This run uses the IHP SG13G2 PDK with a modified .lib file. The gates' delay, capacitance and power values were changed, so the results differ from those of the original IHP SG13G2. The other PDK files (.lef, .gds, wire RC) are unchanged.

## config.mk

```make
export PLATFORM = ihp-sg13g2
export DESIGN_NAME = tlc5957_poker_driver
export DESIGN_NICKNAME = d
export VERILOG_FILES = /design/src/rtl/tlc5957_poker_driver.sv
export SDC_FILE = /design/constraint.sdc
export NUM_CORES = 1
export LEC_CHECK = 0
export BUFFER_PORTS_ARGS = -buffer_cell sg13g2_buf_2
export CORE_AREA = 20 20 133 136
export DETAILED_ROUTE_END_ITERATION = 8
export DIE_AREA = 0 0 153 156
export LIB_FILES = /design/modified/sg13g2_stdcell_typ_1p20V_25C.lib
export MAX_ROUTING_LAYER = Metal4
export PLACE_DENSITY = 0.83
export SKIP_LAST_GASP = 1
export SLEW_MARGIN = 10
export SYNTH_ARGS = -nofsm -noshare
export SYNTH_HDL_FRONTEND = slang
export SYNTH_SLANG_ARGS = --single-unit
```

## constraint.sdc

```tcl
create_clock -name clk -period 2.66 [get_ports clk]
set_input_delay 0.266 -clock clk [delete_from_list [all_inputs] [get_ports clk]]
set_output_delay 0.266 -clock clk [all_outputs]
set_load 0.02 [all_outputs]
```

## src/rtl/tlc5957_poker_driver.sv

```systemverilog
// Serialiser for a daisy chain of TLC5957 drivers in poker mode: turns bit-plane
// words and two-step function-control writes into SCLK/SIN/LAT bit periods.
module tlc5957_poker_driver #(
  parameter int N_CHIPS  = 1,
  parameter int BITS     = 16,
  parameter int SCLK_DIV = 2
) (
  input  logic                  clk,
  input  logic                  nrst,
  input  logic [48*N_CHIPS-1:0] plane_data,
  input  logic                  plane_valid,
  output logic                  plane_ready,
  input  logic [48*N_CHIPS-1:0] fc_data,
  input  logic                  fc_valid,
  output logic                  fc_ready,
  output logic                  SCLK,
  output logic                  SIN,
  output logic                  LAT,
  output logic                  busy,
  output logic                  frame_done
);
  localparam int L     = 48 * N_CHIPS;
  localparam int CNT_W = $clog2(L + 1);
  localparam int DIV_W = (SCLK_DIV > 1) ? $clog2(SCLK_DIV) : 1;

  localparam logic [CNT_W-1:0] CNT_SHIFT  = CNT_W'(L);
  localparam logic [CNT_W-1:0] CNT_FC_EN  = CNT_W'(15);
  localparam logic [CNT_W-1:0] CNT_ONE    = CNT_W'(1);
  localparam logic [DIV_W-1:0] DIV_LAST   = DIV_W'(SCLK_DIV - 1);
  localparam logic [3:0]       LAST_PLANE = 4'(BITS - 1);
  localparam logic [2:0]       LEN_WRTGS  = 3'd1;
  localparam logic [2:0]       LEN_LATGS  = 3'd3;
  localparam logic [2:0]       LEN_WRTFC  = 3'd5;

  typedef enum logic [2:0] {IDLE, FC_EN, FC_GAP, SHIFT, TRAIL} state_t;

  state_t           state_reg, state_next;
  logic [CNT_W-1:0] bit_cnt_reg, bit_cnt_next;
  logic [L-1:0]     shreg_reg, shreg_next;
  logic [2:0]       lat_len_reg, lat_len_next;
  logic [3:0]       plane_idx_reg, plane_idx_next;
  logic             is_plane_reg, is_plane_next;
  logic [DIV_W-1:0] div_cnt_reg, div_cnt_next;
  logic             sclk_reg, sclk_next;
  logic             sin_reg, sin_next;
  logic             lat_reg, lat_next;
  logic             frame_done_reg, frame_done_next;
  logic             ready_en_reg;
  logic             idle_ok;
  logic             fc_take;
  logic             plane_take;
  logic             bit_end;

  // Handshakes stay closed for the first cycle after reset release.
  assign idle_ok     = (state_reg == IDLE) && ready_en_reg;
  assign fc_ready    = idle_ok && (plane_idx_reg == 4'd0);
  assign plane_ready = idle_ok && (!fc_valid || (plane_idx_reg != 4'd0));
  assign fc_take     = fc_ready && fc_valid;
  assign plane_take  = plane_ready && plane_valid && !fc_take;

  always_comb begin
    state_next      = state_reg;
    bit_cnt_next    = bit_cnt_reg;
    shreg_next      = shreg_reg;
    lat_len_next    = lat_len_reg;
    plane_idx_next  = plane_idx_reg;
    is_plane_next   = is_plane_reg;
    div_cnt_next    = div_cnt_reg;
    sclk_next       = sclk_reg;
    frame_done_next = 1'b0;
    bit_end         = 1'b0;

    if (state_reg == IDLE) begin
      sclk_next    = 1'b0;
      div_cnt_next = '0;
      if (fc_take) begin
        state_next    = FC_EN;
        bit_cnt_next  = CNT_FC_EN;
        shreg_next    = fc_data;
        lat_len_next  = LEN_WRTFC;
        is_plane_next = 1'b0;
      end else if (plane_take) begin
        state_next    = SHIFT;
        bit_cnt_next  = CNT_SHIFT;
        shreg_next    = plane_data;
        lat_len_next  = (plane_idx_reg == LAST_PLANE) ? LEN_LATGS : LEN_WRTGS;
        is_plane_next = 1'b1;
      end
    end else begin
      if (div_cnt_reg == DIV_LAST) begin
        div_cnt_next = '0;
        sclk_next    = ~sclk_reg;
        bit_end      = sclk_reg;
      end else begin
        div_cnt_next = div_cnt_reg + 1'b1;
      end
    end

    // A bit period ends when the high phase expires; the next bit starts low.
    if (bit_end) begin
      case (state_reg)
        FC_EN: begin
          if (bit_cnt_reg == CNT_ONE) begin
            state_next   = FC_GAP;
            bit_cnt_next = CNT_ONE;
          end else begin
            bit_cnt_next = bit_cnt_reg - CNT_ONE;
          end
        end
        FC_GAP: begin
          state_next   = SHIFT;
          bit_cnt_next = CNT_SHIFT;
        end
        SHIFT: begin
          shreg_next = {shreg_reg[L-2:0], 1'b0};
          if (bit_cnt_reg == CNT_ONE) begin
            state_next   = TRAIL;
            bit_cnt_next = CNT_ONE;
          end else begin
            bit_cnt_next = bit_cnt_reg - CNT_ONE;
          end
        end
        TRAIL: begin
          state_next = IDLE;
          if (is_plane_reg) begin
            if (plane_idx_reg == LAST_PLANE) begin
              plane_idx_next  = 4'd0;
              frame_done_next = 1'b1;
            end else begin
              plane_idx_next = plane_idx_reg + 4'd1;
            end
          end
        end
        default: state_next = IDLE;
      endcase
    end

    // SIN/LAT are derived from the upcoming bit so they only move at low-phase start.
    sin_next = (state_next == SHIFT) ? shreg_next[L-1] : 1'b0;
    lat_next = (state_next == FC_EN) ||
               ((state_next == SHIFT) && (bit_cnt_next <= CNT_W'(lat_len_next)));
  end

  always_ff @(posedge clk or negedge nrst) begin
    if (!nrst) begin
      state_reg      <= IDLE;
      bit_cnt_reg    <= '0;
      shreg_reg      <= '0;
      lat_len_reg    <= LEN_WRTGS;
      plane_idx_reg  <= 4'd0;
      is_plane_reg   <= 1'b0;
      div_cnt_reg    <= '0;
      sclk_reg       <= 1'b0;
      sin_reg        <= 1'b0;
      lat_reg        <= 1'b0;
      frame_done_reg <= 1'b0;
      ready_en_reg   <= 1'b0;
    end else begin
      state_reg      <= state_next;
      bit_cnt_reg    <= bit_cnt_next;
      shreg_reg      <= shreg_next;
      lat_len_reg    <= lat_len_next;
      plane_idx_reg  <= plane_idx_next;
      is_plane_reg   <= is_plane_next;
      div_cnt_reg    <= div_cnt_next;
      sclk_reg       <= sclk_next;
      sin_reg        <= sin_next;
      lat_reg        <= lat_next;
      frame_done_reg <= frame_done_next;
      ready_en_reg   <= 1'b1;
    end
  end

  assign SCLK       = sclk_reg;
  assign SIN        = sin_reg;
  assign LAT        = lat_reg;
  assign busy       = (state_reg != IDLE);
  assign frame_done = frame_done_reg;

endmodule
```

## ihp-sg13g2_excerpts/config.mk

```make
# Excerpt of ihp-sg13g2/config.mk
# A value set with ?= is a default, which the design's own settings replace.
export DONT_USE_CELLS += \
sg13g2_lgcp_1 \
sg13g2_sighold \
sg13g2_slgcp_1 \
sg13g2_dfrbp_2
export CORE_MARGIN ?= 17.5
export PLACE_DENSITY ?= 0.65
export MIN_ROUTING_LAYER    ?= Metal2
export MAX_ROUTING_LAYER    ?= Metal5
```

## ihp-sg13g2_excerpts/tech.lef

```lef
# Excerpt of ihp-sg13g2/lef/sg13g2_tech.lef
LAYER Metal1
  TYPE ROUTING ;
  DIRECTION HORIZONTAL ;
  PITCH 0.42 ;
  WIDTH 0.16 ;
END Metal1
LAYER Metal2
  TYPE ROUTING ;
  DIRECTION VERTICAL ;
  PITCH 0.48 ;
  WIDTH 0.20 ;
END Metal2
LAYER Metal3
  TYPE ROUTING ;
  DIRECTION HORIZONTAL ;
  PITCH 0.42 ;
  WIDTH 0.20 ;
END Metal3
LAYER Metal4
  TYPE ROUTING ;
  DIRECTION VERTICAL ;
  PITCH 0.48 ;
  WIDTH 0.20 ;
END Metal4
LAYER Metal5
  TYPE ROUTING ;
  DIRECTION HORIZONTAL ;
  PITCH 0.42 ;
  WIDTH 0.20 ;
END Metal5
# Excerpt of ihp-sg13g2/lef/sg13g2_stdcell.lef
SITE CoreSite
  CLASS CORE ;
  SIZE 0.48 BY 3.78 ;
END CoreSite
```

## ihp-sg13g2_excerpts/setRC.tcl

```tcl
# Excerpt of ihp-sg13g2/setRC.tcl
# Resistance in kohm and capacitance in pF, per um of wire. Final timing uses extracted values instead.
set_layer_rc -layer Metal2 -resistance 2.53519E-03 -capacitance 1.69121E-04
set_layer_rc -layer Metal3 -resistance 1.54329E-03 -capacitance 1.82832E-04
set_layer_rc -layer Metal4 -resistance 6.31424E-04 -capacitance 1.66454E-04
set_layer_rc -layer Metal5 -resistance 6.84051E-04 -capacitance 8.57431E-05
set_wire_rc -signal -resistance 2.07259E-03 -capacitance 1.73072E-04
set_wire_rc -clock -resistance 2.48603E-03 -capacitance 1.44812E-04
```

## ihp-sg13g2_excerpts/modified/cells.lib

```liberty
/* modified .lib (not the original values) */
/* Excerpt of the modified library that the flow read. It holds, for a selection of cell families,
   the type with the most total area after synthesis of run 1. Some cells of the worst setup path
   after layout of run 1 are included. Some of that path's arcs have their delay table, with only
   the index points near the path's slews and loads. Where several tables fit an arc's edges, the
   slowest sets its delay; tables that set no delay on this path are left out. Further tables are
   examples, with their first few index points only. Everything else is left out. */
/* /design/modified/sg13g2_stdcell_typ_1p20V_25C.lib (modified) */
library (sg13g2_stdcell_typ_1p20V_25C) {
  delay_model : table_lookup;
  capacitive_load_unit (1,pf);
  leakage_power_unit : "1pW";
  time_unit : "1ns";
  voltage_unit : "1V";
  nom_voltage : 1.2;
  power_lut_template (POWER_7x7ds1) {
    variable_1 : input_transition_time;
    variable_2 : total_output_net_capacitance;
  }
  lu_table_template (TIMING_DELAY_7x7ds1) {
    variable_1 : input_net_transition;
    variable_2 : total_output_net_capacitance;
  }
  power_lut_template (passive_POWER_7x1ds1) {
    variable_1 : input_transition_time;
  }
  cell (sg13g2_a221oi_1) {
    area : 14.5152;
    pin (Y) {
      direction : "output";
      function : "!((A1*A2)+(B1*B2)+C1)";
      max_capacitance : 0.3;
      timing () {
        related_pin : "A2";
        timing_sense : negative_unate;
        timing_type : combinational;
        when : "(A1 * B1 * !B2 * !C1)";
        cell_rise (TIMING_DELAY_7x7ds1) {
          index_1 ("0.0186, 0.0966");
          index_2 ("0.001, 0.0234");
          values ( \
            "0.150649, 0.404214", \
            "0.189088, 0.44425" \
          );
        }
      }
    }
    pin (A1) {
      direction : "input";
      capacitance : 0.00409384;
      rise_capacitance : 0.00405892;
      fall_capacitance : 0.00412875;
    }
    pin (A2) {
      direction : "input";
      capacitance : 0.00414341;
      rise_capacitance : 0.00421005;
      fall_capacitance : 0.00407678;
    }
    pin (B1) {
      direction : "input";
      capacitance : 0.00403585;
      rise_capacitance : 0.00402437;
      fall_capacitance : 0.00404733;
    }
    pin (B2) {
      direction : "input";
      capacitance : 0.00416841;
      rise_capacitance : 0.00425764;
      fall_capacitance : 0.0040792;
    }
    pin (C1) {
      direction : "input";
      capacitance : 0.00394114;
      rise_capacitance : 0.00404805;
      fall_capacitance : 0.00383423;
    }
  }
  cell (sg13g2_a22oi_1) {
    area : 10.8486;
    cell_leakage_power : 176.359;
    pin (Y) {
      direction : "output";
      function : "!((A1*A2)+(B1*B2))";
      max_capacitance : 0.3;
      internal_power () {
        related_pin : "B2";
        rise_power (POWER_7x7ds1) {
          index_1 ("0.0186, 0.0966");
          index_2 ("0.001, 0.0234");
          values ( \
            "0.00284514, 0.0031138", \
            "0.00255399, 0.00286519" \
          );
        }
      }
    }
    pin (A1) {
      direction : "input";
      capacitance : 0.00428298;
      rise_capacitance : 0.00425119;
      fall_capacitance : 0.00431478;
    }
    pin (A2) {
      direction : "input";
      capacitance : 0.00427205;
      rise_capacitance : 0.00434294;
      fall_capacitance : 0.00420118;
    }
    pin (B1) {
      direction : "input";
      capacitance : 0.00419226;
      rise_capacitance : 0.00438157;
      fall_capacitance : 0.00400297;
    }
    pin (B2) {
      direction : "input";
      capacitance : 0.00416124;
      rise_capacitance : 0.00424873;
      fall_capacitance : 0.00407376;
    }
  }
  cell (sg13g2_and2_1) {
    area : 9.072;
    cell_leakage_power : 222.928;
    pin (X) {
      direction : "output";
      function : "(A*B)";
      max_capacitance : 0.3;
      timing () {
        related_pin : "A";
        timing_sense : positive_unate;
        timing_type : combinational;
        cell_fall (TIMING_DELAY_7x7ds1) {
          index_1 ("0.0186, 0.0966, 0.174");
          index_2 ("0.001, 0.0234");
          values ( \
            "0.0958468, 0.190907", \
            "0.152894, 0.250323", \
            "0.18845, 0.288604" \
          );
        }
      }
    }
    pin (A) {
      direction : "input";
      capacitance : 0.00294937;
      rise_capacitance : 0.00295147;
      fall_capacitance : 0.00294726;
    }
    pin (B) {
      direction : "input";
      capacitance : 0.0029419;
      rise_capacitance : 0.00300382;
      fall_capacitance : 0.00287998;
    }
  }
  cell (sg13g2_buf_1) {
    area : 7.2576;
    pin (X) {
      direction : "output";
      function : "A";
      max_capacitance : 0.3;
      timing () {
        related_pin : "A";
        timing_sense : positive_unate;
        timing_type : combinational;
        cell_fall (TIMING_DELAY_7x7ds1) {
          index_1 ("0.174, 0.3294, 0.6408");
          index_2 ("0.001, 0.0234, 0.039");
          values ( \
            "0.156023, 0.241927, 0.293813", \
            "0.196433, 0.287992, 0.339737", \
            "0.249632, 0.351163, 0.40296" \
          );
        }
      }
    }
    pin (A) {
      direction : "input";
      capacitance : 0.00298767;
      rise_capacitance : 0.0030264;
      fall_capacitance : 0.00294895;
    }
  }
  cell (sg13g2_buf_16) {
    area : 45.36;
    cell_leakage_power : 1302.27;
    pin (X) {
      direction : "output";
      function : "A";
      max_capacitance : 4.8;
    }
    pin (A) {
      direction : "input";
      capacitance : 0.0225059;
      rise_capacitance : 0.0228833;
      fall_capacitance : 0.0221285;
    }
  }
  cell (sg13g2_dfrbpq_1) {
    area : 48.9888;
    cell_leakage_power : 673.881;
    pin (Q) {
      direction : "output";
      function : "IQ";
      max_capacitance : 0.3;
      timing () {
        related_pin : "CLK";
        timing_sense : non_unate;
        timing_type : rising_edge;
        cell_fall (TIMING_DELAY_7x7ds1) {
          index_1 ("0.0186, 0.0966");
          index_2 ("0.001, 0.0234, 0.039");
          values ( \
            "0.280799, 0.380595, 0.44359", \
            "0.349247, 0.449272, 0.512517" \
          );
        }
      }
    }
    pin (CLK) {
      direction : "input";
      capacitance : 0.00398834;
      rise_capacitance : 0.00427586;
      fall_capacitance : 0.00365289;
      internal_power () {
        rise_power (passive_POWER_7x1ds1) {
          index_1 ("0.0186, 0.0966, 0.174");
          values ( \
            "0.00817463, 0.00788877, 0.00790831" \
          );
        }
      }
    }
    pin (D) {
      direction : "input";
      capacitance : 0.00204425;
      rise_capacitance : 0.00202972;
      fall_capacitance : 0.0020588;
    }
    pin (RESET_B) {
      direction : "input";
      capacitance : 0.00732479;
      rise_capacitance : 0.00733909;
      fall_capacitance : 0.00731287;
    }
    ff (IQ,IQN) {
      clear : "RESET_B'";
      clocked_on : "CLK";
      next_state : "D";
    }
  }
  cell (sg13g2_inv_1) {
    area : 5.4432;
    cell_leakage_power : 83.1642;
    pin (Y) {
      direction : "output";
      function : "!(A)";
      max_capacitance : 0.3;
      timing () {
        related_pin : "A";
        timing_sense : negative_unate;
        timing_type : combinational;
        cell_rise (TIMING_DELAY_7x7ds1) {
          index_1 ("0.0186, 0.0966, 0.174");
          index_2 ("0.001, 0.0234, 0.039");
          values ( \
            "0.0368108, 0.151965, 0.229365", \
            "0.0713018, 0.228008, 0.308492", \
            "0.0885321, 0.288244, 0.378114" \
          );
        }
      }
    }
    pin (A) {
      direction : "input";
      capacitance : 0.00372769;
      rise_capacitance : 0.00379496;
      fall_capacitance : 0.00366042;
    }
  }
  cell (sg13g2_mux2_1) {
    area : 18.144;
    cell_leakage_power : 275.9;
    pin (X) {
      direction : "output";
      function : "(!S*A0)+(S*A1)";
      max_capacitance : 0.3;
      timing () {
        related_pin : "A0";
        timing_sense : positive_unate;
        timing_type : combinational;
        cell_rise (TIMING_DELAY_7x7ds1) {
          index_1 ("0.0186, 0.0966");
          index_2 ("0.001, 0.0234");
          values ( \
            "0.118977, 0.225328", \
            "0.172459, 0.279311" \
          );
        }
      }
    }
    pin (A0) {
      direction : "input";
      capacitance : 0.00408741;
      rise_capacitance : 0.00414982;
      fall_capacitance : 0.00402498;
    }
    pin (A1) {
      direction : "input";
      capacitance : 0.00424038;
      rise_capacitance : 0.00430254;
      fall_capacitance : 0.00417821;
    }
    pin (S) {
      direction : "input";
      capacitance : 0.00742396;
      rise_capacitance : 0.00749199;
      fall_capacitance : 0.00735592;
    }
  }
  cell (sg13g2_nand2_1) {
    area : 7.2576;
    cell_leakage_power : 122.681;
    pin (Y) {
      direction : "output";
      function : "!(A*B)";
      max_capacitance : 0.3;
      internal_power () {
        related_pin : "B";
        rise_power (POWER_7x7ds1) {
          index_1 ("0.0186, 0.0966, 0.174");
          index_2 ("0.001, 0.0234, 0.039");
          values ( \
            "0.00126598, 0.00136173, 0.00134571", \
            "0.00116697, 0.00127338, 0.00127676", \
            "0.00124248, 0.00123336, 0.00125745" \
          );
        }
      }
    }
    pin (A) {
      direction : "input";
      capacitance : 0.00398258;
      rise_capacitance : 0.00404014;
      fall_capacitance : 0.00392502;
    }
    pin (B) {
      direction : "input";
      capacitance : 0.00410981;
      rise_capacitance : 0.00427252;
      fall_capacitance : 0.00394708;
    }
  }
  cell (sg13g2_nand3b_1) {
    area : 12.7008;
    pin (Y) {
      direction : "output";
      function : "!(!A_N*B*C)";
      max_capacitance : 0.3;
      timing () {
        related_pin : "A_N";
        timing_sense : positive_unate;
        timing_type : combinational;
        cell_fall (TIMING_DELAY_7x7ds1) {
          index_1 ("0.174, 0.3294, 0.6408");
          index_2 ("0.001, 0.0234");
          values ( \
            "0.236466, 0.493149", \
            "0.288376, 0.544751", \
            "0.358396, 0.614702" \
          );
        }
      }
    }
    pin (A_N) {
      direction : "input";
      capacitance : 0.00306713;
      rise_capacitance : 0.00310848;
      fall_capacitance : 0.00302577;
    }
    pin (B) {
      direction : "input";
      capacitance : 0.00410286;
      rise_capacitance : 0.00424873;
      fall_capacitance : 0.00395698;
    }
    pin (C) {
      direction : "input";
      capacitance : 0.00412598;
      rise_capacitance : 0.00429339;
      fall_capacitance : 0.00395857;
    }
  }
  cell (sg13g2_nor2_1) {
    area : 7.2576;
    cell_leakage_power : 72.1434;
    pin (Y) {
      direction : "output";
      function : "!(A+B)";
      max_capacitance : 0.3;
      timing () {
        related_pin : "B";
        timing_sense : negative_unate;
        timing_type : combinational;
        cell_rise (TIMING_DELAY_7x7ds1) {
          index_1 ("0.0186, 0.0966, 0.174");
          index_2 ("0.001, 0.0234");
          values ( \
            "0.0372159, 0.176278", \
            "0.0612342, 0.213347", \
            "0.0742079, 0.248271" \
          );
        }
      }
    }
    pin (A) {
      direction : "input";
      capacitance : 0.00304068;
      rise_capacitance : 0.00301218;
      fall_capacitance : 0.00306918;
    }
    pin (B) {
      direction : "input";
      capacitance : 0.00291906;
      rise_capacitance : 0.00299277;
      fall_capacitance : 0.00284534;
    }
  }
  cell (sg13g2_o21ai_1) {
    area : 9.072;
    cell_leakage_power : 206.423;
    pin (Y) {
      direction : "output";
      function : "!((A1+A2)*B1)";
      max_capacitance : 0.3;
      timing () {
        related_pin : "A2";
        timing_sense : negative_unate;
        timing_type : combinational;
        cell_fall (TIMING_DELAY_7x7ds1) {
          index_1 ("0.0966, 0.174, 0.3294");
          index_2 ("0.001, 0.0234");
          values ( \
            "0.111367, 0.300359", \
            "0.133983, 0.351821", \
            "0.160737, 0.434692" \
          );
        }
      }
    }
    pin (A1) {
      direction : "input";
      capacitance : 0.00421444;
      rise_capacitance : 0.00433023;
      fall_capacitance : 0.00409865;
    }
    pin (A2) {
      direction : "input";
      capacitance : 0.00417575;
      rise_capacitance : 0.00440942;
      fall_capacitance : 0.00394207;
    }
    pin (B1) {
      direction : "input";
      capacitance : 0.00401204;
      rise_capacitance : 0.00412453;
      fall_capacitance : 0.00389955;
    }
  }
  cell (sg13g2_or2_1) {
    area : 9.072;
    cell_leakage_power : 201.066;
    pin (X) {
      direction : "output";
      function : "(A+B)";
      max_capacitance : 0.3;
    }
    pin (A) {
      direction : "input";
      capacitance : 0.00293781;
      rise_capacitance : 0.00292657;
      fall_capacitance : 0.00294905;
    }
    pin (B) {
      direction : "input";
      capacitance : 0.00273357;
      rise_capacitance : 0.00279526;
      fall_capacitance : 0.00267187;
    }
  }
  cell (sg13g2_or4_1) {
    area : 14.5152;
    pin (X) {
      direction : "output";
      function : "(A+B+C+D)";
      max_capacitance : 0.3;
      timing () {
        related_pin : "D";
        timing_sense : positive_unate;
        timing_type : combinational;
        cell_fall (TIMING_DELAY_7x7ds1) {
          index_1 ("0.0186, 0.0966, 0.174");
          index_2 ("0.001, 0.0234, 0.039");
          values ( \
            "0.274398, 0.443506, 0.525203", \
            "0.324823, 0.494621, 0.575578", \
            "0.371569, 0.542145, 0.623696" \
          );
        }
      }
    }
    pin (A) {
      direction : "input";
      capacitance : 0.00307954;
      rise_capacitance : 0.00309521;
      fall_capacitance : 0.00306387;
    }
    pin (B) {
      direction : "input";
      capacitance : 0.00297161;
      rise_capacitance : 0.00301338;
      fall_capacitance : 0.00292985;
    }
    pin (C) {
      direction : "input";
      capacitance : 0.00293262;
      rise_capacitance : 0.00299329;
      fall_capacitance : 0.00287197;
    }
    pin (D) {
      direction : "input";
      capacitance : 0.00283493;
      rise_capacitance : 0.00295902;
      fall_capacitance : 0.00271083;
    }
  }
  cell (sg13g2_tiehi) {
    area : 7.2576;
    cell_leakage_power : 91.1638;
    pin (L_HI) {
      direction : "output";
      function : "1";
    }
  }
  cell (sg13g2_xnor2_1) {
    area : 14.5152;
    cell_leakage_power : 292.15;
    pin (Y) {
      direction : "output";
      function : "!(A^B)";
      max_capacitance : 0.3;
      timing () {
        related_pin : "A";
        timing_sense : non_unate;
        timing_type : combinational;
        cell_rise (TIMING_DELAY_7x7ds1) {
          index_1 ("0.0186, 0.0966");
          index_2 ("0.001, 0.0234");
          values ( \
            "0.0968251, 0.331819", \
            "0.145849, 0.389078" \
          );
        }
      }
    }
    pin (A) {
      direction : "input";
      capacitance : 0.0059591;
      rise_capacitance : 0.00599428;
      fall_capacitance : 0.00592392;
    }
    pin (B) {
      direction : "input";
      capacitance : 0.00539361;
      rise_capacitance : 0.00541619;
      fall_capacitance : 0.00537103;
    }
  }
}
```

(results with the modified .lib)
-- Use of the excerpt's cells after synthesis of run 1
- instances and area (library cell ; number ; area (um^2)):
    dfrbpq_1 ; 71 ; 3478.2
    a22oi_1 ; 50 ; 542.4
    nand2_1 ; 65 ; 471.7
    buf_16 ; 4 ; 181.4
    nor2_1 ; 20 ; 145.2
    xnor2_1 ; 7 ; 101.6
    o21ai_1 ; 9 ; 81.6
    and2_1 ; 8 ; 72.6
    buf_1 ; 10 ; 72.6
    inv_1 ; 11 ; 59.9
    a221oi_1 ; 2 ; 29.0
    or2_1 ; 3 ; 27.2
    mux2_1 ; 1 ; 18.1
    or4_1 ; 1 ; 14.5
    nand3b_1 ; 1 ; 12.7
    tiehi ; 1 ; 7.3
    other types (16) ; 132 ; 1349.9
    all cells ; 396 ; 6666.0

-- Cell delays on the worst setup path of the routed design of run 1
Extracted parasitics: loads include the wires, and delays are computed at the effective capacitance, not at the whole load.
- path type: reg-to-reg
- launch clock arrival: 0.5854 ns
- arc by arc (library cell ; arc ; edge in and out ; wire delay to the input (ns) ; input transition (ns) ; load (pF) ; cell delay (ns) ; output arrival (ns)):
    dfrbpq_1 ; CLK -> Q ; rise -> fall ; 0.0000 ; 0.0647 ; 0.0312 ; 0.4527 ; 1.0381
    nand3b_1 ; A_N -> Y ; fall -> fall ; 0.0001 ; 0.1842 ; 0.0159 ; 0.4110 ; 1.4492
    buf_1 ; A -> X ; fall -> fall ; 0.0002 ; 0.2966 ; 0.0089 ; 0.2199 ; 1.6692
    nor2_1 ; B -> Y ; fall -> rise ; 0.0002 ; 0.0657 ; 0.0204 ; 0.1788 ; 1.8482
    o21ai_1 ; A2 -> Y ; rise -> fall ; 0.0004 ; 0.1938 ; 0.0096 ; 0.2237 ; 2.0723
    and2_1 ; A -> X ; fall -> fall ; 0.0001 ; 0.1562 ; 0.0060 ; 0.2025 ; 2.2750
    or4_1 ; D -> X ; fall -> fall ; 0.0001 ; 0.0556 ; 0.0048 ; 0.3270 ; 2.6021
    a221oi_1 ; A2 -> Y ; fall -> rise ; 0.0000 ; 0.0920 ; 0.0039 ; 0.2196 ; 2.8217
- arrival: 2.8217 ns
- required time: 2.9707 ns
- slack: 0.1490 ns

(results with the modified .lib)
==> flow_metrics.py, run 1 <==
metrics = {
    "setup_path": {
        "max_stage_delay_ns": 0.45,
        "cp.required_ns": 2.97,
        "critPathTopFamily": "simple AND/OR/NAND/NOR gates",
        "critPathMaxFanout": 6,
        "rrSetupSlack_ns": 0.15,
        "rr_worst_depth": 7,
        "cp_slowest_cell": "dfrbpq_1",
        "crit_buf_inv": 1,
        "rr_startpoint": "state_reg[2]",
        "worstPathCellList": "nand3b_1 > buf_1 > nor2_1 > o21ai_1 > and2_1 > or4_1 > a221oi_1",
        "critical_path_class": "reg2reg",
        "r2r-end": "LAT",
        "cp_num_cells": 7,
        "cp.arrival_ns": 2.82,
        "cp-startpoint": "state_reg[2]",
        "crit_path_start_kind": "register",
        "endpoint": "LAT",
        "critPathCaptureType": "register",
    },
    "clock_tree": {
        "clk_pin_slew_worst_paths_ns": 0.06,
        "hold_buffers": 0,
        "cts.sinks": 71,
        "cts_tree": "built",
        "clock_latency_ns": 0.59,
        "cts_buffers": 17,
        "clk_path_buf_depth": 2,
        "htree_levels": 4,
        "cts-root-buf": "buf_4",
    },
    "sta": {
        "relSlewSlack": 0.800,
        "min_period_ns": 2.51,
        "tightest_slew_ns": 0.502,
        "report.final.slew_viol_count": 0,
        "setup_viol": 0,
        "hold_viol_final": 0,
        "min_period_over_period": 0.944,
        "drv_fanout": 1,
        "max_freq_ghz": 0.398,
        "skew_ns": 0.0105,
        "fin_ws_ns": 0.149,
    },
    "floorplanning": {
        "taps": 0,
        "core_area_um2": 12400,
        "die_x_um": 153,
        "ios": 107,
        "dieArea_um2": 23900,
        "row_count": 29,
        "die_y_um": 156,
        "initial_core_util": 0.539,
    },
    "cells_and_area": {
        "layout.cells.non_filler": 561,
        "fin_area_um2": 8320,
        "antennaDiodeCount": 0,
        "utilization": 0.673,
        "largest_reg_flops": 48,
        "post_route_cells_drive_above_1_share": 0.351,
        "nets": 654,
        "area_growth_pct": 24.8,
    },
    "synthesis": {
        "synth_seq_cells": 71,
        "yosysSeqAreaShare": 0.522,
        "synth.area.top_cells": "dfrbpq_1 52%, a22oi_1 8.1%, nand2_1 7.1%",
        "syn-instance-count": 396,
        "synth_compound_area_frac": 0.116,
        "synth_area_leader_cell": "dfrbpq_1",
        "synthSimpleGateAreaFrac": 0.277,
        "yosysTopAreaCellShare": 0.522,
        "synth_comb_area_leader": "simple AND/OR/NAND/NOR gates",
        "yosys_warnings": 1,
        "synth_fp_nets": 496,
        "synth_area_um2": 6670,
        "muxShareOfSynthArea": 0.00272,
        "ys_types": 32,
        "avgSynthCellArea_um2": 16.8,
        "synthXorXnorAreaFrac": 0.0174,
    },
    "placement": {
        "gp_congestion": 0.704,
        "dp.cells": 532,
        "placed_area_um2": 7840,
        "place_ws_ns": 0.0781,
        "port_buffers": 106,
        "hpwlAfterDp_um": 11900,
    },
    "route": {
        "via_count": 3379,
        "drcViolationCount": 0,
        "viasPerCell": 6.02,
        "antenna_left": 0,
        "wl_per_cell_um": 26.1,
        "drtIter0Drc": 198,
        "drtPass1Iterations": 4,
        "wl_um": 14600,
    },
    "job": {
        "maxCapViolCount": 0,
    },
    "grt": {
        "track_usage": 0.120,
        "grt_pass1_vias": 3635,
        "antenna_found_initial": 0,
        "grt_max_degree": 17,
        "grt-ovfl-total": 0,
        "grt_pass1_wl_um": 23200,
    },
    "hold_path": {
        "hp-class": "in2reg",
    },
    "run_status": {
        "violations": "fanout limit",
        "status": "finished, violations left",
    },
    "power_and_ir_drop": {
        "peakVddDrop_mv": 6.77,
        "p_leak_nw": 442,
        "powerDensity_nw_per_um2": 225,
    },
}
## worst min-delay path: cells and delay by family
family                 cells  cell delay, ns
buffers and inverters      1            0.08
and+or+nand+nor            2            0.19
## synth_stat cells, drive strengths merged
cell    count
nor4        1
or2         3
mux2        1
and2        9
a22oi      50
xnor2       7
a21oi       8
dfrbpq     71
nand3      52
nor3        4
inv        11
nor2b       2
a221oi      2
buf        23
nor2       23
nand2     105
and4        2
xor2        1
a21o        4
nand4       2
nand2b      3
o21ai       9
or4         1
tiehi       1
nand3b      1
## layer usage
metal   wire length, um  vias to the layer above  GRT usage
Metal1                -                     1757          -
Metal2             7850                     1514      0.226
Metal3             5980                      108      0.128
Metal4              816                        0    0.00468
Metal5                0                        -          -
## timing repair
action | CTS | global route
setup buffers | 0 | 3
endpoints found under the setup margin | 0 | 30
gates resized for setup | 0 | 8
## layout make-up
type	count	area, um^2
fill	607	4040
sequential	71	3480
multi-input combinational	290	2770
timing repair buffer	162	1570
clock buffer	17	392
inverter	11	59.9
clock inverter	9	49.0
tie	1	7.26
## worst min path at each step
stage	from	end	slack, ns	depth (start not counted)
after global routing	plane_data[14]	shreg_reg[14]	0.03	3
after floorplan	nrst	LAT	0.44	0
after global placement	is_plane_reg	is_plane_reg	0.48	2
after detailed placement	is_plane_reg	is_plane_reg	0.48	2
after CTS	plane_data[25]	shreg_reg[25]	0.02	3
final	plane_data[25]	shreg_reg[25]	0.05	3
## cell usage in the layout (no fill, tap or decap), drive strengths merged, types with 3 or more instances in the layout
cell | synthesis | routed
a21o | 4 | 4
a21oi | 8 | 8
a22oi | 50 | 50
and2 | 9 | 9
buf | 23 | 179
dfrbpq | 71 | 71
inv | 11 | 20
nand2 | 105 | 105
nand2b | 3 | 3
nand3 | 52 | 52
nor2 | 23 | 23
nor3 | 4 | 4
o21ai | 9 | 9
or2 | 3 | 3
xnor2 | 7 | 7
## metrics by stage
stage | power, mW | hold slack (ns) | TNS, ns
floorplan | 1.07 | 0.443 | 0
global placement | 1.14 | 0.484 | 0
detailed placement | 1.14 | 0.484 | 0
CTS | 1.89 | 0.0241 | 0
global route | 1.94 | 0.0250 | -0.0184
finish | 1.88 | 0.0475 | 0
## logic make-up after synthesis
logic type | count (synthesis)
buffers and inverters | 34
flip-flops | 71
other | 1
multiplexers | 1
XOR/XNOR | 8
AND/OR/NAND/NOR | 208
AO/OA/AOI/OAI | 73
## report_power, final
part | switching (mW) | total [mW] | internal, mW
clock | 0.370 | 0.756 | 0.386
sequential | 0.0000953 | 1.05 | 1.05
combinational | 0.0386 | 0.0713 | 0.0326
No activity file was read; power rests on OpenSTA's default activity.
==> run 2: changes to the inputs <==
--- a/config.mk
+++ b/config.mk
@@ -6,12 +6,14 @@
 export NUM_CORES = 1
 export LEC_CHECK = 0
 export BUFFER_PORTS_ARGS = -buffer_cell sg13g2_buf_2
-export CORE_AREA = 20 20 133 136
+export CELL_PAD_IN_SITES_DETAIL_PLACEMENT = 2
+export CELL_PAD_IN_SITES_GLOBAL_PLACEMENT = 2
+export CORE_AREA = 20 20 156 159
 export DETAILED_ROUTE_END_ITERATION = 8
-export DIE_AREA = 0 0 153 156
+export DIE_AREA = 0 0 176 179
 export LIB_FILES = /design/modified/sg13g2_stdcell_typ_1p20V_25C.lib
 export MAX_ROUTING_LAYER = Metal4
-export PLACE_DENSITY = 0.83
+export PLACE_DENSITY = 0.87
 export SKIP_LAST_GASP = 1
 export SLEW_MARGIN = 10
 export SYNTH_ARGS = -nofsm -noshare
==> constraint.sdc (replaced) <==
create_clock -name clk -period 2.9 [get_ports clk]
set_input_delay 0.29 -clock clk [delete_from_list [all_inputs] [get_ports clk]]
set_output_delay 0.29 -clock clk [all_outputs]
set_load 0.02 [all_outputs]
(results with the modified .lib)
==> run 2 against run 1 <==
Effect of this change: the run still ends with fanout limit unresolved; combinational power decreased by 6.9%; power decreased by 7.6%; wire length increased by 18%; clock skew decreased by 0.0038 ns; hold slack improved by 0.015 ns; sequential share of layout area increased by 0.77 points; final cell count decreased by 0.89%; core utilization decreased by 23 points; critical path depth increased by 1; critical endpoint is now shreg_reg[35]; largest cell class unchanged.
==> flow_metrics.py, run 2 (synthesis gave the netlist of run 1 again) <==
metrics = {
    "route": {
        "drtIter0Drc": 135,
        "wl_um": 17300,
        "via_count": 3340,
        "drcViolationCount": 0,
        "drtPass1Iterations": 4,
        "viasPerCell": 6.01,
        "antenna_left": 0,
        "wl_per_cell_um": 31.1,
    },
    "clock_tree": {
        "cts.sinks": 71,
        "clock_latency_ns": 0.60,
        "cts_setup_buffers": 0,
        "cts_tree": "built",
        "clk_path_buf_depth": 2,
        "cts_buffers": 17,
        "cts-root-buf": "buf_4",
        "clk_pin_slew_worst_paths_ns": 0.06,
        "htree_levels": 4,
    },
    "grt": {
        "grt-ovfl-total": 0,
        "grt_pass1_vias": 3875,
        "track_usage": 0.106,
        "antenna_found_initial": 0,
        "grt_max_degree": 17,
        "grt_pass1_wl_um": 26900,
    },
    "cells_and_area": {
        "largest_reg_flops": 48,
        "mostFrequentLayoutCells": "118 x buf_2, 71 x dfrbpq_1, 65 x nand2_1",
        "post_route_cells_drive_above_1_share": 0.335,
        "layout.cells.non_filler": 556,
        "layout_commonest_cell": "buf_2",
        "fin_area_um2": 8170,
        "nets": 649,
        "area_growth_pct": 22.5,
        "antennaDiodeCount": 0,
        "nFillCells": 1234,
    },
    "placement": {
        "hpwlAfterDp_um": 13900,
        "gp_congestion": 0.704,
        "dp.cells": 530,
        "placed_area_um2": 7720,
        "place_ws_ns": 0.101,
        "port_buffers": 106,
    },
    "sta": {
        "skew_ns": 0.00675,
        "hold_viol_final": 0,
        "relSlewSlack": 0.822,
        "drv_fanout": 1,
        "max_freq_ghz": 0.365,
        "min_period_ns": 2.74,
        "tightest_slew_ns": 0.446,
        "setup_viol": 0,
        "report.final.slew_viol_count": 0,
        "min_period_over_period": 0.944,
        "fin_ws_ns": 0.162,
        "tns_ns": 0,
        "rsz0062_at_grt": "no",
    },
    "power_and_ir_drop": {
        "p_leak_nw": 1030,
        "powerDensity_nw_per_um2": 212,
        "peakVddDrop_mv": 4.98,
        "power.total_mw": 1.73,
    },
    "run_status": {
        "status": "finished, violations left",
        "violations": "fanout limit",
    },
    "setup_path": {
        "crit_path_start_kind": "register",
        "cp.required_ns": 3.25,
        "worstPathCellList": "nor4_2 > and2_2 > o21ai_1 > and2_1 > buf_8 > buf_1 > nand2_1 > nand3_1",
        "rr_worst_depth": 8,
        "rr_startpoint": "plane_idx_reg[1]",
        "cp_slowest_cell": "dfrbpq_1",
        "max_stage_delay_ns": 0.51,
        "cp.arrival_ns": 3.09,
        "critical_path_class": "reg2reg",
        "cp-startpoint": "plane_idx_reg[1]",
        "rrSetupSlack_ns": 0.16,
        "endpoint": "shreg_reg[35]",
        "r2r-end": "shreg_reg[35]",
        "critPathMaxFanout": 8,
        "critPathCaptureType": "register",
    },
    "floorplanning": {
        "die_y_um": 179,
        "die_x_um": 176,
        "row_count": 36,
        "dieArea_um2": 31500,
        "ios": 107,
        "initial_core_util": 0.361,
        "taps": 0,
        "core_area_um2": 18500,
    },
    "job": {
        "maxCapViolCount": 0,
    },
    "hold_path": {
        "hp-class": "in2reg",
    },
}
## run 2: how the worst min path moves through the flow
stage / start / cells after the start / endpoint
6_report: plane_data[9] / 3 / shreg_reg[9]
5_1_grt: plane_data[26] / 3 / shreg_reg[26]
4_1_cts: plane_data[9] / 3 / shreg_reg[9]
3_5_place_dp: is_plane_reg / 2 / is_plane_reg
3_3_place_gp: is_plane_reg / 2 / is_plane_reg
2_1_floorplan: is_plane_reg / 2 / is_plane_reg
## run 2: critical path: cells and delay by family, from the launching register on
kind	cells	cell delay [ns]
buffers and inverters	2	0.49
DFF	1	0.51
AOI/OAI and AO/OA	1	0.32
and+or+nand+nor	5	1.18
## run 2: per-layer routing
metal	up-vias	GRT usage	routed length, um
Metal3	38	0.116	7400
Metal2	1555	0.199	9760
Metal1	1747	-	-
Metal5	-	-	0
Metal4	0	0	139
## run 2: power by group
| group | switching [mW] | total, mW | internal, mW |
|---|---|---|---|
| combinational | 0.0365 | 0.0664 | 0.0298 |
| sequential | 0.0000945 | 0.962 | 0.962 |
| clock | 0.350 | 0.706 | 0.355 |
## run 2: repair_timing
item | in CTS | in global routing
hold buffers | 0 | 0
resized for setup | 1 | 3
endpoints found under the setup margin | 4 | 3
gates cloned | 0 | 0
## run 2: cell type report
type | count | area (um^2) | share of cell area
Inverter | 11 | 59.9 | 0.00733
Timing Repair Buffer | 157 | 1420 | 0.173
Multi-Input combinational cell | 290 | 2770 | 0.339
Sequential cell | 71 | 3480 | 0.426
Tie cell | 1 | 7.26 | 0.000888
Clock buffer | 17 | 392 | 0.0480
Clock inverter | 9 | 49.0 | 0.00600
## run 2: metrics by stage
| step | utilization | hold slack [ns] |
|---|---|---|
| after floorplan | - | 0.459 |
| after global placement | 0.418 | 0.508 |
| after detailed placement | 0.418 | 0.517 |
| after CTS | 0.442 | 0.0451 |
| after global routing | 0.442 | 0.0308 |
| final | 0.442 | 0.0620 |
==> run 3: changes to the inputs <==
--- a/config.mk
+++ b/config.mk
@@ -11,9 +11,11 @@
 export CORE_AREA = 20 20 156 159
 export DETAILED_ROUTE_END_ITERATION = 8
 export DIE_AREA = 0 0 176 179
+export GPL_TIMING_DRIVEN = 0
 export LIB_FILES = /design/modified/sg13g2_stdcell_typ_1p20V_25C.lib
 export MAX_ROUTING_LAYER = Metal4
 export PLACE_DENSITY = 0.87
+export RECOVER_POWER = 100
 export SKIP_LAST_GASP = 1
 export SLEW_MARGIN = 10
 export SYNTH_ARGS = -nofsm -noshare
(results with the modified .lib)
==> run 3 against run 2 <==
Effect of this change: the run still ends with fanout limit unresolved; worst setup slack worse by 0.085 ns; design area is 5.4% higher; sequential power about the same; highest routed layer unchanged.
==> flow_metrics.py, run 3 (synthesis gave the netlist of run 1 again) <==
metrics = {
    "power_and_ir_drop": {
        "combinationalPowerShare": 0.039,
        "pwr-share-seq": 0.553,
        "powerDensity_nw_per_um2": 202,
        "intPower_mw": 1.35,
        "p_leak_nw": 990,
        "p_switching_mw": 0.391,
        "peakVddDrop_mv": 3.75,
        "power.total_mw": 1.74,
        "pwr-share-clk": 0.408,
        "swShare": 0.225,
    },
    "run_status": {
        "status": "finished, violations left",
        "violations": "fanout limit",
    },
    "clock_tree": {
        "hold_buffers": 0,
        "clk_path_buf_depth": 2,
        "cts_buffers": 17,
        "cts_tree": "built",
        "clock_latency_ns": 0.60,
        "cts-root-buf": "buf_4",
        "clk_pin_slew_worst_paths_ns": 0.06,
        "htree_levels": 4,
        "cts.sinks": 71,
    },
    "sta": {
        "rsz0062_at_grt": "yes",
        "min_period_ns": 2.82,
        "tightest_slew_ns": 0.483,
        "max_freq_ghz": 0.354,
        "hold_viol_final": 0,
        "drv_fanout": 1,
        "setup_viol": 0,
        "relSlewSlack": 0.808,
        "min_period_over_period": 0.973,
        "skew_ns": 0.00503,
        "report.final.slew_viol_count": 0,
        "timing.hold.ws_ns": 0.0603,
    },
    "route": {
        "drtPass1Iterations": 4,
        "viasPerCell": 6.04,
        "antenna_left": 0,
        "wl_per_cell_um": 32.4,
        "wl_um": 18700,
        "drtIter0Drc": 131,
        "via_count": 3490,
        "drcViolationCount": 0,
    },
    "floorplanning": {
        "die_x_um": 176,
        "taps": 0,
        "initial_core_util": 0.361,
        "dieArea_um2": 31500,
        "die_y_um": 179,
        "row_count": 36,
        "ios": 107,
        "core_area_um2": 18500,
    },
    "grt": {
        "grt_pass1_vias": 3865,
        "grt_max_degree": 17,
        "grt_pass1_wl_um": 28100,
        "track_usage": 0.112,
        "grt-ovfl-total": 0,
        "antenna_found_initial": 0,
    },
    "setup_path": {
        "cp.required_ns": 3.20,
        "crit_path_start_kind": "register",
        "critical_path_class": "reg2reg",
        "critPathCaptureType": "register",
        "critPathMaxFanout": 6,
        "cp.arrival_ns": 3.12,
    },
    "cells_and_area": {
        "largest_reg_flops": 48,
        "area_growth_pct": 29.1,
        "mostFrequentLayoutCells": "109 x buf_2, 64 x nand2_1, 63 x dfrbpq_1",
        "antennaDiodeCount": 0,
        "layout_commonest_cell": "buf_2",
        "nFillCells": 1211,
        "nets": 671,
        "post_route_cells_drive_above_1_share": 0.351,
    },
    "placement": {
        "port_buffers": 106,
        "hpwlAfterDp_um": 14600,
        "gp_congestion": 0.707,
    },
    "job": {
        "maxCapViolCount": 0,
    },
    "hold_path": {
        "hp-class": "in2reg",
    },
}
[run 3: changes by cell type in the layout (fill, tap and decap cells not counted)]
cell / before / now
buf_1: 34 / 49
dfrbpq_1: 71 / 63
buf_4: 3 / 11
nand2_2: 40 / 41
buf_16: 0 / 4
buf_2: 118 / 109
buf_8: 19 / 23
nand2_1: 65 / 64
dfrbpq_2: 0 / 8
and2_2: 1 / 2
and2_1: 8 / 7
[run 3: cell type report]
type	instances	area (um^2)	share of cell area
timing repair buffer	157	1480	0.172
sequential	71	3490	0.406
buffer	22	357	0.0415
inverter	11	59.9	0.00696
clock buffer	17	392	0.0455
multi-input combinational	290	2770	0.322
clock inverter	9	49.0	0.00569
tie	1	7.26	0.000843
[run 3: final timing paths]
path	end	cells after the start	from	slack [ns]
max reg2reg	LAT	9	state_reg[2]	0.08
min reg2reg	is_plane_reg	2	is_plane_reg	0.53
max in group asynchronous	shreg_reg[44]	5	nrst	1.09
min in group asynchronous	shreg_reg[32]	3	nrst	0.56
min	shreg_reg[9]	3	plane_data[9]	0.06
max	LAT	9	state_reg[2]	0.08
[run 3: layer usage]
layer	GRT usage	routed length, um	share of wire	vias up
Metal5	-	0	0	-
Metal4	0	262	0.014	0
Metal3	0.115	7570	0.40	52
Metal2	0.218	10900	0.58	1643
Metal1	-	-	-	1795
[run 3: critical path, stage by stage, from the launching register on]
cell	delay [ns]
dfrbpq_2	0.42
nand3b_1	0.31
buf_1	0.18
buf_1	0.11
buf_1	0.12
nor2_1	0.26
o21ai_1	0.29
and2_1	0.21
or4_1	0.36
a221oi_1	0.26
[run 3: timing repair]
item,CTS,global route
setup buffers,6,13
pin swaps,6,10
hold endpoints to repair,0,0
resized for setup,30,16
endpoints found under the setup margin,48,37
[run 3: stage by stage]
stage | setup WS (ns) | area [um^2] | util | TNS, ns | cells
2_1_floorplan | 0.543 | 6670 | - | 0 | 396
3_3_place_gp | 0.186 | 7630 | 0.413 | 0 | 502
3_5_place_dp | -1.17 | 7880 | 0.426 | -41.95 | 536
4_1_cts | -0.0354 | 8450 | 0.457 | -0.0354 | 568
5_1_grt | -0.0415 | 8610 | 0.466 | -0.0527 | 578
6_report | 0.0772 | 8610 | 0.466 | 0 | 578
[run 3: power groups by stage]
stage / logic [mW] / registers (mW) / clock network (mW)
3_3_place_gp: 0.0613 / 0.984 / 0
6_report: 0.0680 / 0.963 / 0.709
4_1_cts: 0.0675 / 0.962 / 0.721
2_1_floorplan: 0.00226 / 0.981 / 0
5_1_grt: 0.0731 / 0.961 / 0.760
3_5_place_dp: 0.0668 / 0.981 / 0
